`src/rtl/ctrl_pkg.sv`:
```
// ctrl_pkg: shared encodings for the multicycle controller
package ctrl_pkg;
  typedef enum logic [2:0] {
    S_IDLE   = 3'd0,
    S_FETCH  = 3'd1,
    S_DECODE = 3'd2,
    S_EXEC   = 3'd3,
    S_MEM    = 3'd4,
    S_WB     = 3'd5,
    S_HALT   = 3'd6
  } state_e;
  typedef enum logic [3:0] {
    CL_ALU, CL_LOAD, CL_LUI, CL_STORE, CL_BR, CL_J, CL_JAL, CL_JR, CL_ILL
  } class_e;
  localparam logic [2:0] ALU_ADD  = 3'd0;
  localparam logic [2:0] ALU_SUB  = 3'd1;
  localparam logic [2:0] ALU_AND  = 3'd2;
  localparam logic [2:0] ALU_NOR  = 3'd3;
  localparam logic [2:0] ALU_OR   = 3'd4;
  localparam logic [2:0] ALU_SLT  = 3'd5;
  localparam logic [2:0] ALU_PASS = 3'd6;
  localparam logic [1:0] PC_INC4 = 2'd0;
  localparam logic [1:0] PC_BR   = 2'd1;
  localparam logic [1:0] PC_JMP  = 2'd2;
  localparam logic [1:0] PC_REG  = 2'd3;
  localparam logic [1:0] WD_ALU  = 2'd0;
  localparam logic [1:0] WD_MEM  = 2'd1;
  localparam logic [1:0] WD_LINK = 2'd2;
  localparam logic [5:0] OP_ADDI = 6'd6;
  localparam logic [5:0] OP_SUBI = 6'd7;
  localparam logic [5:0] OP_ANDI = 6'd8;
  localparam logic [5:0] OP_ORI  = 6'd9;
  localparam logic [5:0] OP_SLTI = 6'd10;
  localparam logic [5:0] OP_LB   = 6'd11;
  localparam logic [5:0] OP_LW   = 6'd13;
  localparam logic [5:0] OP_LUI  = 6'd14;
  localparam logic [5:0] OP_SW   = 6'd17;
  localparam logic [5:0] OP_BGEZ = 6'd20;
  localparam logic [5:0] OP_J    = 6'd21;
  localparam logic [5:0] OP_JAL  = 6'd22;
  localparam logic [5:0] OP_JR   = 6'd23;
  typedef struct packed {
    logic       ir_load;
    logic       pc_inc;
    logic       pc_write;
    logic       br_en;
    logic [1:0] pc_src;
    logic [2:0] alu_op;
    logic       alu_src_imm;
    logic       mem_read;
    logic       mem_write;
    logic [1:0] byte_idx;
    logic       reg_write;
    logic       link_r31;
    logic [1:0] wd_src;
    logic       instr_done;
    logic       illegal;
  } ctrl_out_t;
  // byte/half/word loads and stores share low opcode bits 11/00/01
  function automatic logic [1:0] size_last(input logic [1:0] lo);
    return lo == 2'b11 ? 2'd0 : lo == 2'b00 ? 2'd1 : 2'd3;
  endfunction
endpackage

```
`src/rtl/ctrl_decode.sv`:
```
// ctrl_decode: opcode to class, last byte index and alu_op
module ctrl_decode
  import ctrl_pkg::*;
(
  input  logic [5:0] opcode_i,
  output class_e     cls_o,
  output logic [1:0] last_o,
  output logic [2:0] alu_op_o,
  output logic       imm_o
);
  assign imm_o = opcode_i >= OP_ADDI && opcode_i <= OP_SW;
  always_comb begin
    cls_o = CL_ILL;
    last_o = 2'd0;
    alu_op_o = ALU_ADD;
    if (opcode_i < OP_ADDI) begin
      cls_o = CL_ALU;
      alu_op_o = opcode_i[2:0];
    end else if (opcode_i <= OP_SLTI) begin
      cls_o = CL_ALU;
      alu_op_o = opcode_i == OP_SUBI ? ALU_SUB : opcode_i == OP_ANDI ? ALU_AND :
                 opcode_i == OP_ORI ? ALU_OR : opcode_i == OP_SLTI ? ALU_SLT : ALU_ADD;
    end else if (opcode_i <= OP_LW) begin
      cls_o = CL_LOAD;
      last_o = size_last(opcode_i[1:0]);
    end else if (opcode_i == OP_LUI) begin
      cls_o = CL_LUI;
      alu_op_o = ALU_PASS;
    end else if (opcode_i <= OP_SW) begin
      cls_o = CL_STORE;
      last_o = size_last(opcode_i[1:0]);
    end else if (opcode_i <= OP_BGEZ) begin
      cls_o = CL_BR;
      alu_op_o = ALU_SUB;
    end else if (opcode_i == OP_J) begin
      cls_o = CL_J;
    end else if (opcode_i == OP_JAL) begin
      cls_o = CL_JAL;
    end else if (opcode_i == OP_JR) begin
      cls_o = CL_JR;
    end
  end
endmodule

```
`src/rtl/multicycle_ctrl.sv`:
```
// multicycle_ctrl: byte-serial fetch/decode/exec/mem/wb control FSM
module multicycle_ctrl
  import ctrl_pkg::*;
#(
  parameter bit HALT_ON_ILLEGAL = 1'b1
) (
  input  logic       clk,
  input  logic       rst,
  input  logic       run,
  input  logic [5:0] opcode,
  input  logic       br_cond,
  output logic       ir_load,
  output logic       pc_inc,
  output logic       pc_write,
  output logic [1:0] pc_src,
  output logic [2:0] alu_op,
  output logic       alu_src_imm,
  output logic       mem_read,
  output logic       mem_write,
  output logic [1:0] byte_idx,
  output logic       reg_write,
  output logic       link_r31,
  output logic [1:0] wd_src,
  output logic       instr_done,
  output logic       illegal,
  output logic [2:0] state
);
  state_e     state_q, state_d, resume;
  logic [1:0] cnt_q, cnt_d, last;
  logic [5:0] op_q, op_d;
  ctrl_out_t  out_q, out_d;
  class_e     cls;
  logic [2:0] dec_alu;
  logic       dec_imm;
  // in DECODE the live opcode drives everything; afterwards the latched copy
  assign op_d = state_q == S_DECODE ? opcode : op_q;
  assign resume = run ? S_FETCH : S_IDLE;
  ctrl_decode u_dec (
    .opcode_i (op_d),
    .cls_o    (cls),
    .last_o   (last),
    .alu_op_o (dec_alu),
    .imm_o    (dec_imm)
  );
  always_ff @(posedge clk or posedge rst) begin
    if (rst) begin
      state_q <= S_IDLE;
      cnt_q <= 2'd0;
      op_q <= 6'd0;
      out_q <= '0;
    end else begin
      state_q <= state_d;
      cnt_q <= cnt_d;
      op_q <= op_d;
      out_q <= out_d;
    end
  end
  always_comb begin
    state_d = state_q;
    cnt_d = 2'd0;
    case (state_q)
      S_IDLE:   state_d = resume;
      S_FETCH: begin
        state_d = cnt_q == 2'd3 ? S_DECODE : S_FETCH;
        cnt_d = cnt_q + 2'd1;
      end
      S_DECODE: state_d = cls != CL_ILL ? S_EXEC : HALT_ON_ILLEGAL ? S_HALT : resume;
      S_EXEC:   state_d = (cls == CL_ALU || cls == CL_LUI) ? S_WB :
                          (cls == CL_LOAD || cls == CL_STORE) ? S_MEM : resume;
      S_MEM: begin
        state_d = cnt_q != last ? S_MEM : cls == CL_LOAD ? S_WB : resume;
        cnt_d = cnt_q == last ? 2'd0 : cnt_q + 2'd1;
      end
      S_WB:     state_d = resume;
      S_HALT:   state_d = S_HALT;
      default:  state_d = S_IDLE;
    endcase
  end
  // outputs are computed for the upcoming state and registered with it
  always_comb begin
    out_d = '0;
    out_d.ir_load = state_d == S_FETCH;
    out_d.pc_inc = state_d == S_DECODE;
    out_d.illegal = state_d == S_HALT;
    out_d.byte_idx = (state_d == S_FETCH || state_d == S_MEM) ? cnt_d : 2'd0;
    if (state_d inside {S_EXEC, S_MEM, S_WB}) begin
      out_d.alu_op = dec_alu;
      out_d.alu_src_imm = dec_imm;
    end
    if (state_d == S_EXEC) begin
      out_d.br_en = cls == CL_BR;
      out_d.pc_write = cls inside {CL_J, CL_JAL, CL_JR};
      out_d.pc_src = cls == CL_BR ? PC_BR : cls == CL_JR ? PC_REG :
                     (cls == CL_J || cls == CL_JAL) ? PC_JMP : PC_INC4;
      out_d.reg_write = cls == CL_JAL;
      out_d.link_r31 = cls == CL_JAL;
      out_d.wd_src = cls == CL_JAL ? WD_LINK : WD_ALU;
      out_d.instr_done = cls inside {CL_BR, CL_J, CL_JAL, CL_JR};
    end
    if (state_d == S_MEM) begin
      out_d.mem_read = cls == CL_LOAD;
      out_d.mem_write = cls == CL_STORE;
      out_d.instr_done = cls == CL_STORE && cnt_d == last;
    end
    if (state_d == S_WB) begin
      out_d.reg_write = 1'b1;
      out_d.wd_src = cls == CL_LOAD ? WD_MEM : WD_ALU;
      out_d.instr_done = 1'b1;
    end
  end
  assign ir_load = out_q.ir_load;
  assign pc_inc = out_q.pc_inc;
  // the comparator result only exists during EXEC, so it gates the registered branch enable
  assign pc_write = out_q.pc_write | (out_q.br_en & br_cond);
  assign pc_src = out_q.pc_src;
  assign alu_op = out_q.alu_op;
  assign alu_src_imm = out_q.alu_src_imm;
  assign mem_read = out_q.mem_read;
  assign mem_write = out_q.mem_write;
  assign byte_idx = out_q.byte_idx;
  assign reg_write = out_q.reg_write;
  assign link_r31 = out_q.link_r31;
  assign wd_src = out_q.wd_src;
  assign instr_done = out_q.instr_done |
                      (state_q == S_DECODE && cls == CL_ILL && !HALT_ON_ILLEGAL);
  assign illegal = out_q.illegal;
  assign state = state_q;
endmodule

```
`config.mk`:
```
export PLATFORM = asap7
export DESIGN_NAME = multicycle_ctrl
export DESIGN_NICKNAME = d
export VERILOG_FILES = /design/src/rtl/ctrl_pkg.sv /design/src/rtl/ctrl_decode.sv /design/src/rtl/multicycle_ctrl.sv
export SDC_FILE = /design/constraint.sdc
export NUM_CORES = 1
export LEC_CHECK = 0
export ABC_AREA = 1
export ABC_CLOCK_PERIOD_IN_PS = 630
export BUFFER_PORTS_ARGS = -buffer_cell BUFx2_ASAP7_75t_R
export CAP_MARGIN = 0
export CORE_MARGIN = 1
export CORE_UTILIZATION = 52
export CORNER = WC
export DETAILED_ROUTE_END_ITERATION = 8
export PLACE_DENSITY = 0.88
export SYNTH_ARGS = -nofsm -noshare
export SYNTH_HDL_FRONTEND = slang
export SYNTH_SLANG_ARGS = --single-unit
export TNS_END_PERCENT = 100
```
`constraint.sdc`:
```
# times in ps, capacitances in fF
create_clock -name clk -period 630 [get_ports clk]
set_input_delay 126 -clock clk [delete_from_list [all_inputs] [get_ports clk]]
set_output_delay 126 -clock clk [all_outputs]
set_load 10 [all_outputs]
```
==> results.yml, run 1 <==
detailed_routing:
  wl_m2_um: 178
  drtIter0Drc: 17
  dr.pass1.iters: 2
  wl_um: 564
  dr_wl_m3_um: 316
  wl_m4_um: 54
  route.detailed.drc: 0
  vias: 2280
  ant_nets: 0
  highest_layer: "M5"
  viasPerCell: 5.63
  wl_per_cell_um: 1.39
placement:
  dp_cells: 382
  hpwlAfterDp_um: 468
  gp_congestion: 0.553
  portBuffers: 31
  pre_cts_ws_ps: -19.7
global_route:
  grt_first_pass_wirelength_um: 941
  grt.total_usage: 0.0790
  grt_max_degree: 28
  grt_pass1_vias: 2210
  grt_overflow: 0
worst_setup_path:
  crit_arrival_ps: 712
  reg2regPathDepth: 18
  endpoint_kind: "flip-flop"
  path_class: "flip-flop to flip-flop"
  crit_start: "state[0]"
  r2r-start: "state[0]"
  crit_fanout: 5
  start_kind: "flip-flop"
  critPathRequiredTime_ps: 678
worst_hold_path:
  min_path_type: "input pin to asynchronous set/reset pin"
finish:
  num-nets-final: 360
  area_growth_syn_to_layout_pct: 31.4
  post-route-util: 0.694
  final_cells: 405
  drive_above_1_share: 0.421
  diodes: 0
sta:
  slew-limit-headroom: 0.461
  fin_crit_sh: 1.05
  period_needed_ps: 664
  drv_slew: 0
  worstMarginPinSlew_ps: 172
  finClkSkew_ps: 8.14
  final_hold_viol_count: 0
  layout_setup_ws_ps: -34.0
  rsz0062_at_grt: "true"
  fmax_mhz: 1510
  setup_viol: 10
  worst_hold_slack_ps: 104
synthesis:
  yosysTopAreaCell: "DFFASRHQNx1"
  yosysWarnings: 1
  synth_area_um2: 30.4
  async_flop_share: 1.00
  synth_seq_area_share: 0.337
  ys_ff_latch: 27
  synth_most_common_cell: "INVx1"
  synthesis.instances: 240
  synthFlopType: "DFFASRHQNx1"
  syn_area_per_cell_um2: 0.127
  synthTopCellsByCount: "INVx1, DFFASRHQNx1, OAI21x1"
  ys_types: 30
  yosysTopAreaCellShare: 0.337
  synth.top_cells.by_area: "DFFASRHQNx1, OAI21x1, INVx1"
cts:
  clock_path_buffers: 2
  numCtsBuffers: 3
  clock-sinks: 27
  root_buffer: "BUFx2"
  clkSlewWorstSetupHoldPaths_ps: 68
  htree_levels: 1
  cts_hold_buf: 0
  cts_tree: "done"
  clk_latency_ps: 75
run_status:
  violations: "negative setup slack"
  status: "complete, but fails checks"
floorplan:
  ios: 32
  die_w_um: 9.64
  initial_utilization: 0.528
  core_region_area_um2: 57.6
  fp.dieH_um: 9.64
  rows: 28
  dieArea_um2: 93.0
power_and_ir_drop:
  power.total_uw: 388
  p_leak_uw: 0.429
  peakVddDrop_uv: 2390
  power.density_nw_per_um2: 9710
flow_run:
  maxCapViolations: 0
placed cells by master (no fill, tap or decap), types with 5 or more instances in the layout:
cell type     n
AND3x1        8
OAI21x1      26
TIEHIx1      27
INVx1        43
NOR2x2        7
BUFx3        12
BUFx2        80
NOR2x1       18
AOI21x1      15
INVx2         9
NAND2x1      16
DFFASRHQNx1  27
NAND3x1       7
AO21x1        5
NAND2x2      15
AND2x2       11
report_power, final:
part / internal (uW) / leakage, uW / switching [uW] / total (uW)
Clock: 5.06 / 0.00377 / 11.2 / 16.3
Combinational: 123 / 0.369 / 190 / 314
Sequential: 49.3 / 0.0560 / 8.04 / 57.4
Total: 177 / 0.429 / 210 / 388
per-layer routing:
metal,track usage,vias up
M7,0,-
M4,0.0145,19
M6,0,0
M1,-,924
M3,0.185,112
M2,0.159,1225
M5,0.0199,0
per-stage QoR:
| step | cell area, um^2 | TNS, ps |
|---|---|---|
| floorplan | 31.8 | -487 |
| global placement | 37.9 | -42.2 |
| detailed placement | 37.9 | -108 |
| CTS | 38.8 | -145 |
| global route | 39.9 | -470 |
| finish | 39.9 | -228 |
repair_timing:
item	4_1_cts	5_1_grt
endpoints found under the setup margin	10	14
gates resized for setup	3	8
pin swaps	5	17
cloned	0	0
setup buffers	7	13
flip-flops by register name, summed over array words and instances, names as in the netlist:
signal	flops
alu_src_imm	1
mem_read	1
cnt_q	1
instr_done	1
mem_write	1
illegal	1
pc_inc	1
alu_op	3
wd_src	1
op_q	6
state	3
link_r31	1
reg_write	1
pc_src	2
out_q	1
byte_idx	1
ir_load	1
worst max-delay path: stages (launching register included):
cell and delay, ps:
DFFASRHQNx1 104, BUFx6f 37, INVx5 12, NOR2x2 31, NAND2x2 32, BUFx3 35
OAI21x1 32, NOR2x2 32, NAND2x2 36, NAND2x2 24, NAND2x2 26, NAND2x2 19
XOR2x2 55, NAND2x1 17, NOR2x1 26, NAND2x1 26, NAND2x2 28, AOI21x1 34
AOI21x1 25
cells by family (layout without fill, tap and decap cells):
logic type	Yosys count	in the layout	share of synthesized area
compound gates	51	51	0.200
xor+xnor	5	5	0.0264
fa+ha+maj	1	1	0.00432
buf+inv	66	149	0.117
flops	27	27	0.337
other cells	1	27	0.00144
simple gates	89	89	0.314
path summary, 6_finish.rpt:
check | end | slack, ps
min | alu_src_imm | 104
min reg2reg | op_q[0] | 131
max reg2reg | alu_op[0] | -34
max in group asynchronous | byte_idx[0] | 480
max | alu_op[0] | -34
min in group clk | op_q[0] | 107
layout make-up:
type,count,area [um^2]
tap,56,1.63
timing repair buffer,91,7.03
tie,27,1.18
inverter,54,2.60
sequential,27,10.2
fill,272,17.6
multi-input combinational,146,17.0
clock buffer,4,0.292
No activity file was read; power rests on OpenSTA's default activity.
==> inputs of run 2 (changes only) <==
--- a/config.mk
+++ b/config.mk
@@ -13,7 +13,8 @@
 export CORE_UTILIZATION = 52
 export CORNER = WC
 export DETAILED_ROUTE_END_ITERATION = 8
-export PLACE_DENSITY = 0.88
+export PLACE_DENSITY = 0.87
+export SETUP_SLACK_MARGIN = 50.0
 export SYNTH_ARGS = -nofsm -noshare
 export SYNTH_HDL_FRONTEND = slang
 export SYNTH_SLANG_ARGS = --single-unit
==> run 2 against run 1 <==
Combinational power grew 7.6%. Clock power increased by 2%. Critical endpoint is now instr_done. Critical path type unchanged. Sequential power about the same. The run still ends with negative setup slack unresolved. Largest cell class unchanged.
==> results.yml, run 2 (synthesis gave the netlist of run 1 again) <==
sta:
  setup_viol: 14
  final_hold_viol_count: 0
  layout_setup_ws_ps: -29.5
  drv_slew: 0
  slew-limit-headroom: 0.448
  fmax_mhz: 1520
  rsz0062_at_grt: "true"
  period_needed_ps: 660
  worst_hold_slack_ps: 104
  finClkSkew_ps: 7.18
  fin_crit_sh: 1.05
  worstMarginPinSlew_ps: 176
power_and_ir_drop:
  power.density_nw_per_um2: 9950
  peakVddDrop_uv: 2660
  power.total_uw: 412
  p_leak_uw: 0.466
placement:
  pre_cts_ws_ps: -26.4
  gp_congestion: 0.532
  hpwlAfterDp_um: 462
  portBuffers: 31
run_status:
  violations: "negative setup slack"
  status: "complete, but fails checks"
worst_setup_path:
  path_class: "flip-flop to flip-flop"
  crit_path_max_incr_delay_ps: 137
  path_common_cell: "OAI21x1"
  critPathRequiredTime_ps: 686
  path_cells: "NOR2x2 -> NAND2x2 -> OAI21x1 -> NOR2x2 -> NAND3x2 -> BUFx3 -> AOI21x1 -> BUFx3 -> NAND3x1 -> NAND2x1 -> OAI21x1 -> AOI21x1 -> XOR2x2 -> NAND2x1 -> OAI21x1"
  cp_top_family: "simple AND/OR/NAND/NOR gates"
  cp_slowest_cell: "DFFASRHQNx1"
  crit_start: "state[1]"
  r2r-start: "state[1]"
  crit_fanout: 5
  crit_arrival_ps: 716
  crit_buf_inv: 2
  start_kind: "flip-flop"
  endpoint_kind: "flip-flop"
finish:
  post-route-util: 0.719
  n_fill_cell: 282
  final_cell_mix: "BUFx2, INVx1, DFFASRHQNx1, TIEHIx1, OAI21x1"
  largest_reg_flops: 6
  final_common_cell: "BUFx2"
  multi_input_area_um2: 17.2
  regMostFlops: "op_q"
  seq_area_um2: 10.2
  diodes: 0
  num-nets-final: 370
  drive_above_1_share: 0.443
  area_growth_syn_to_layout_pct: 36.3
floorplan:
  dieArea_um2: 93.0
  ios: 32
  initial_utilization: 0.528
  rows: 28
  core_region_area_um2: 57.6
  fp.dieH_um: 9.64
  die_w_um: 9.64
detailed_routing:
  vias: 2316
  drtIter0Drc: 31
  dr_wl_m3_um: 316
  viasPerCell: 5.58
  dr.pass1.iters: 4
  route.detailed.drc: 0
  wl_um: 583
  wl_m2_um: 184
  ant_nets: 0
  wl_per_cell_um: 1.40
  wl_m4_um: 60
worst_hold_path:
  min_path_type: "input pin to asynchronous set/reset pin"
global_route:
  grt_pass1_vias: 2314
  grt_overflow: 0
  grt_max_degree: 28
  grt_first_pass_wirelength_mm: 1.00
  grt.total_usage: 0.0852
flow_run:
  maxCapViolations: 0
cts:
  cts_hold_buf: 0
  htree_levels: 1
  clock_path_buffers: 2
  root_buffer: "BUFx2"
  cts_tree: "done"
  clk_latency_ps: 75
  clock-sinks: 27
  numCtsBuffers: 3
  clkSlewWorstSetupHoldPaths_ps: 70
[run 2: final timing paths]
path / to / slack, ps / depth (start not counted)
max reg2reg: instr_done / -30 / 15
min: alu_src_imm / 104 / 3
max: instr_done / -30 / 15
max in group asynchronous: state[1] / 480 / 3
min in group clk: op_q[3] / 114 / 4
min reg2reg: op_q[5] / 135 / 4
[run 2: power breakdown]
group          switching (uW)  internal [uW]  total [uW]
Combinational             196            142         338
Sequential               7.98           49.3        57.4
Clock                    11.6           5.06        16.7
[run 2: worst register-to-register path, stage by stage (launching register included)]
cell and delay, ps:
DFFASRHQNx1 137, NOR2x2 50, NAND2x2 34, OAI21x1 60, NOR2x2 45, NAND3x2 40, BUFx3 37, AOI21x1 20
BUFx3 36, NAND3x1 20, NAND2x1 21, OAI21x1 29, AOI21x1 25, XOR2x2 56, NAND2x1 16, OAI21x1 18
[run 2: repair_timing]
item / 4_1_cts / 5_1_grt
pin swaps: 30 / 22
cloned: 1 / 0
setup buffers: 23 / 3
endpoints found under the setup margin: 18 / 18
hold endpoints to repair: 0 / 0
resized for setup: 21 / 7
[run 2: cell type report]
cell class	count	area share
inverter	54	0.0634
sequential	27	0.247
clock buffer	4	0.00704
multi-input combinational	147	0.415
timing repair buffer	100	0.199
tap	56	0.0394
tie	27	0.0285
[run 2: per-layer routing]
metal,up-vias,share of wire,global-route usage
M7,-,0,0
M6,0,0,0
M5,0,0.036,0.0255
M4,20,0.10,0.0181
M3,132,0.54,0.197
M2,1219,0.32,0.169
M1,945,-,-
[run 2: per-stage QoR]
| step | std cells | cell area, um^2 | TNS, ps |
|---|---|---|---|
| 3_3_place_gp | 384 | 38.2 | -68.7 |
| 5_1_grt | 415 | 41.4 | -603 |
| 3_5_place_dp | 384 | 38.2 | -169 |
| 4_1_cts | 412 | 41.0 | -237 |
| 2_1_floorplan | 266 | 31.8 | -487 |
| 6_report | 415 | 41.4 | -258 |
==> inputs of run 3 (changes only) <==
--- a/config.mk
+++ b/config.mk
@@ -5,15 +5,15 @@
 export SDC_FILE = /design/constraint.sdc
 export NUM_CORES = 1
 export LEC_CHECK = 0
-export ABC_AREA = 1
 export ABC_CLOCK_PERIOD_IN_PS = 630
 export BUFFER_PORTS_ARGS = -buffer_cell BUFx2_ASAP7_75t_R
 export CAP_MARGIN = 0
 export CORE_MARGIN = 1
-export CORE_UTILIZATION = 52
+export CORE_UTILIZATION = 54
 export CORNER = WC
+export CTS_BUF_LIST = BUFx8_ASAP7_75t_R
 export DETAILED_ROUTE_END_ITERATION = 8
-export PLACE_DENSITY = 0.87
+export PLACE_DENSITY = 0.9
 export SETUP_SLACK_MARGIN = 50.0
 export SYNTH_ARGS = -nofsm -noshare
 export SYNTH_HDL_FRONTEND = slang
==> run 3 against run 2 <==
The flow now finishes without violations. Sequential share of layout area is 5.1 points higher. Sequential power is 4.0% lower. Final cell count is 18% lower. Non-clock buffer count is 62 lower. Critical path depth is 7 lower. Final area is 17% lower. Hold slack better by 5.3 ps. Largest cell class unchanged.
==> results.yml, run 3 <==
run_status:
  status: "finished clean"
synthesis:
  synth_seq_area_share: 0.341
  yosysWarnings: 1
  async_flop_share: 1.00
  synthFlopType: "DFFASRHQNx1"
  ys_types: 37
  synth_most_common_cell: "INVx1"
  synthTopCellsByCount: "INVx1, DFFASRHQNx1, AND3x1"
  ys_ff_latch: 27
  yosysTopAreaCellShare: 0.341
  yosysTopAreaCell: "DFFASRHQNx1"
  synthesis.instances: 240
  synth_area_um2: 30.0
  syn_area_per_cell_um2: 0.125
  synth.top_cells.by_area: "DFFASRHQNx1, AND3x1, INVx1"
cts:
  cts_hold_buf: 0
  clock_path_buffers: 2
  clock-sinks: 27
  cts_tree: "done"
  root_buffer: "BUFx8"
  clkSlewWorstSetupHoldPaths_ps: 26
  numCtsBuffers: 3
  htree_levels: 1
  clk_latency_ps: 66
sta:
  finClkSkew_ps: 3.03
  fin_crit_sh: 0.899
  rsz0062_at_grt: "true"
  fmax_mhz: 1770
  tns_ps: 0
  period_needed_ps: 566
  drv_slew: 0
  setup_viol: 0
  layout_setup_ws_ps: 63.7
  slew-limit-headroom: 0.305
  worstMarginPinSlew_ps: 222
  final_hold_viol_count: 0
global_route:
  grt.total_usage: 0.0787
  grt_first_pass_wirelength_um: 902
  grt_pass1_vias: 1952
  grt_use_m3: 0.165
  grt_max_degree: 20
  busiest_layer: "M2"
  grt.m2_usage: 0.175
  grt_overflow: 0
  grtUsagem4: 0.0204
detailed_routing:
  wl_um: 553
  route.detailed.drc: 0
  ant_nets: 0
  drtIter0Drc: 83
  wl_per_cell_um: 1.62
  vias: 2208
  viasPerCell: 6.48
  dr.pass1.iters: 4
floorplan:
  core_region_area_um2: 53.9
  fp.dieH_um: 9.45
  initial_utilization: 0.556
  ios: 32
  rows: 27
  die_w_um: 9.45
  dieArea_um2: 89.4
power_and_ir_drop:
  peakVddDrop_uv: 1960
  p_leak_uw: 0.347
  power.total_uw: 255
  power.density_nw_per_um2: 7440
flow_run:
  maxCapViolations: 0
finish:
  num-nets-final: 298
  final_cell_mix: "INVx1, BUFx2, DFFASRHQNx1, TIEHIx1, AND3x1"
  n_fill_cell: 318
  seq_area_um2: 10.2
  drive_above_1_share: 0.314
  final_cells: 341
  largest_reg_flops: 6
  fin_area_um2: 34.3
  diodes: 0
  multi_input_area_um2: 16.0
  regMostFlops: "op_q"
  area_growth_syn_to_layout_pct: 14.3
worst_hold_path:
  min_path_cells: 3
  min_path_type: "input pin to flip-flop"
  hold_start: "opcode[2]"
  holdPathEnd: "op_q[2]"
placement:
  gp_congestion: 0.491
  hpwlAfterDp_um: 447
  portBuffers: 31
  dpl_cell_area_um2: 33.4
  dp_cells: 335
  pre_cts_ws_ps: 53.8
worst_setup_path:
  start_kind: "flip-flop"
  critPathRequiredTime_ps: 667
  r2r-start: "state[1]"
  crit_arrival_ps: 604
  r2r_end: "alu_src_imm"
  reg2regPathDepth: 8
  reg2reg_slack_ps: 64
  endpoint_kind: "flip-flop"
  crit_fanout: 18
  path_class: "flip-flop to flip-flop"
==> run 3: kinds of logic (layout without fill, tap and decap cells) <==
family | Yosys count | in the layout | synth area share
other | 1 | 27 | 0.00146
buffers and inverters | 60 | 81 | 0.123
flip-flops | 27 | 27 | 0.341
XOR/XNOR | 2 | 2 | 0.0107
AO/OA/AOI/OAI | 50 | 50 | 0.212
AND/OR/NAND/NOR | 100 | 100 | 0.312
==> run 3: area by class of cell <==
cell class,instances,share of cell area
sequential,27,0.298
timing repair buffer,38,0.0833
tap,54,0.0459
clock buffer,3,0.0153
tie,27,0.0344
multi-input combinational,152,0.468
clock inverter,1,0.00128
inverter,39,0.0536
==> run 3: layer usage <==
metal  vias to the layer above  part of all wire  routed length (um)
M7                           -                 0                   0
M4                          15              0.12                  68
M3                         149              0.51                 283
M5                           0             0.025                  14
M2                        1161              0.34                 187
M1                         883                 -                   -
M6                           0                 0                   0
==> run 3: worst max path at each step <==
| stage | to | depth (start not counted) | start |
|---|---|---|---|
| final | alu_src_imm | 8 | state[1] |
| after global placement | instr_done | 8 | opcode[1] |
| after global routing | alu_src_imm | 8 | state[1] |
| after CTS | alu_src_imm | 9 | state[1] |
| after floorplan | alu_src_imm | 9 | state[1] |
| after detailed placement | alu_src_imm | 9 | state[1] |
==> run 3: critical path: stages, from the launching register on <==
cell         delay, ps
DFFASRHQNx1        111
INVx3               52
AND3x1              69
OA211x2             62
OR3x1               44
AND5x1              74
OA21x2              42
OR2x2               34
AND4x1              46
==> run 3: report_power, final <==
part | switching, uW | internal (uW) | total (uW)
Combinational | 104 | 71.2 | 175
Sequential | 10.6 | 44.4 | 55.1
Clock | 11.7 | 13.0 | 24.7
==> run 3: per-stage QoR <==
stage,hold slack (ps),util
3_5_place_dp,134,0.620
3_3_place_gp,131,0.620
5_1_grt,113,0.636
4_1_cts,111,0.631
6_report,110,0.636
2_1_floorplan,126,-
==> run 3: timing repair <==
action,in CTS,in global routing
setup buffers,0,2
gates resized for setup,0,8
setup endpoints to repair,0,6
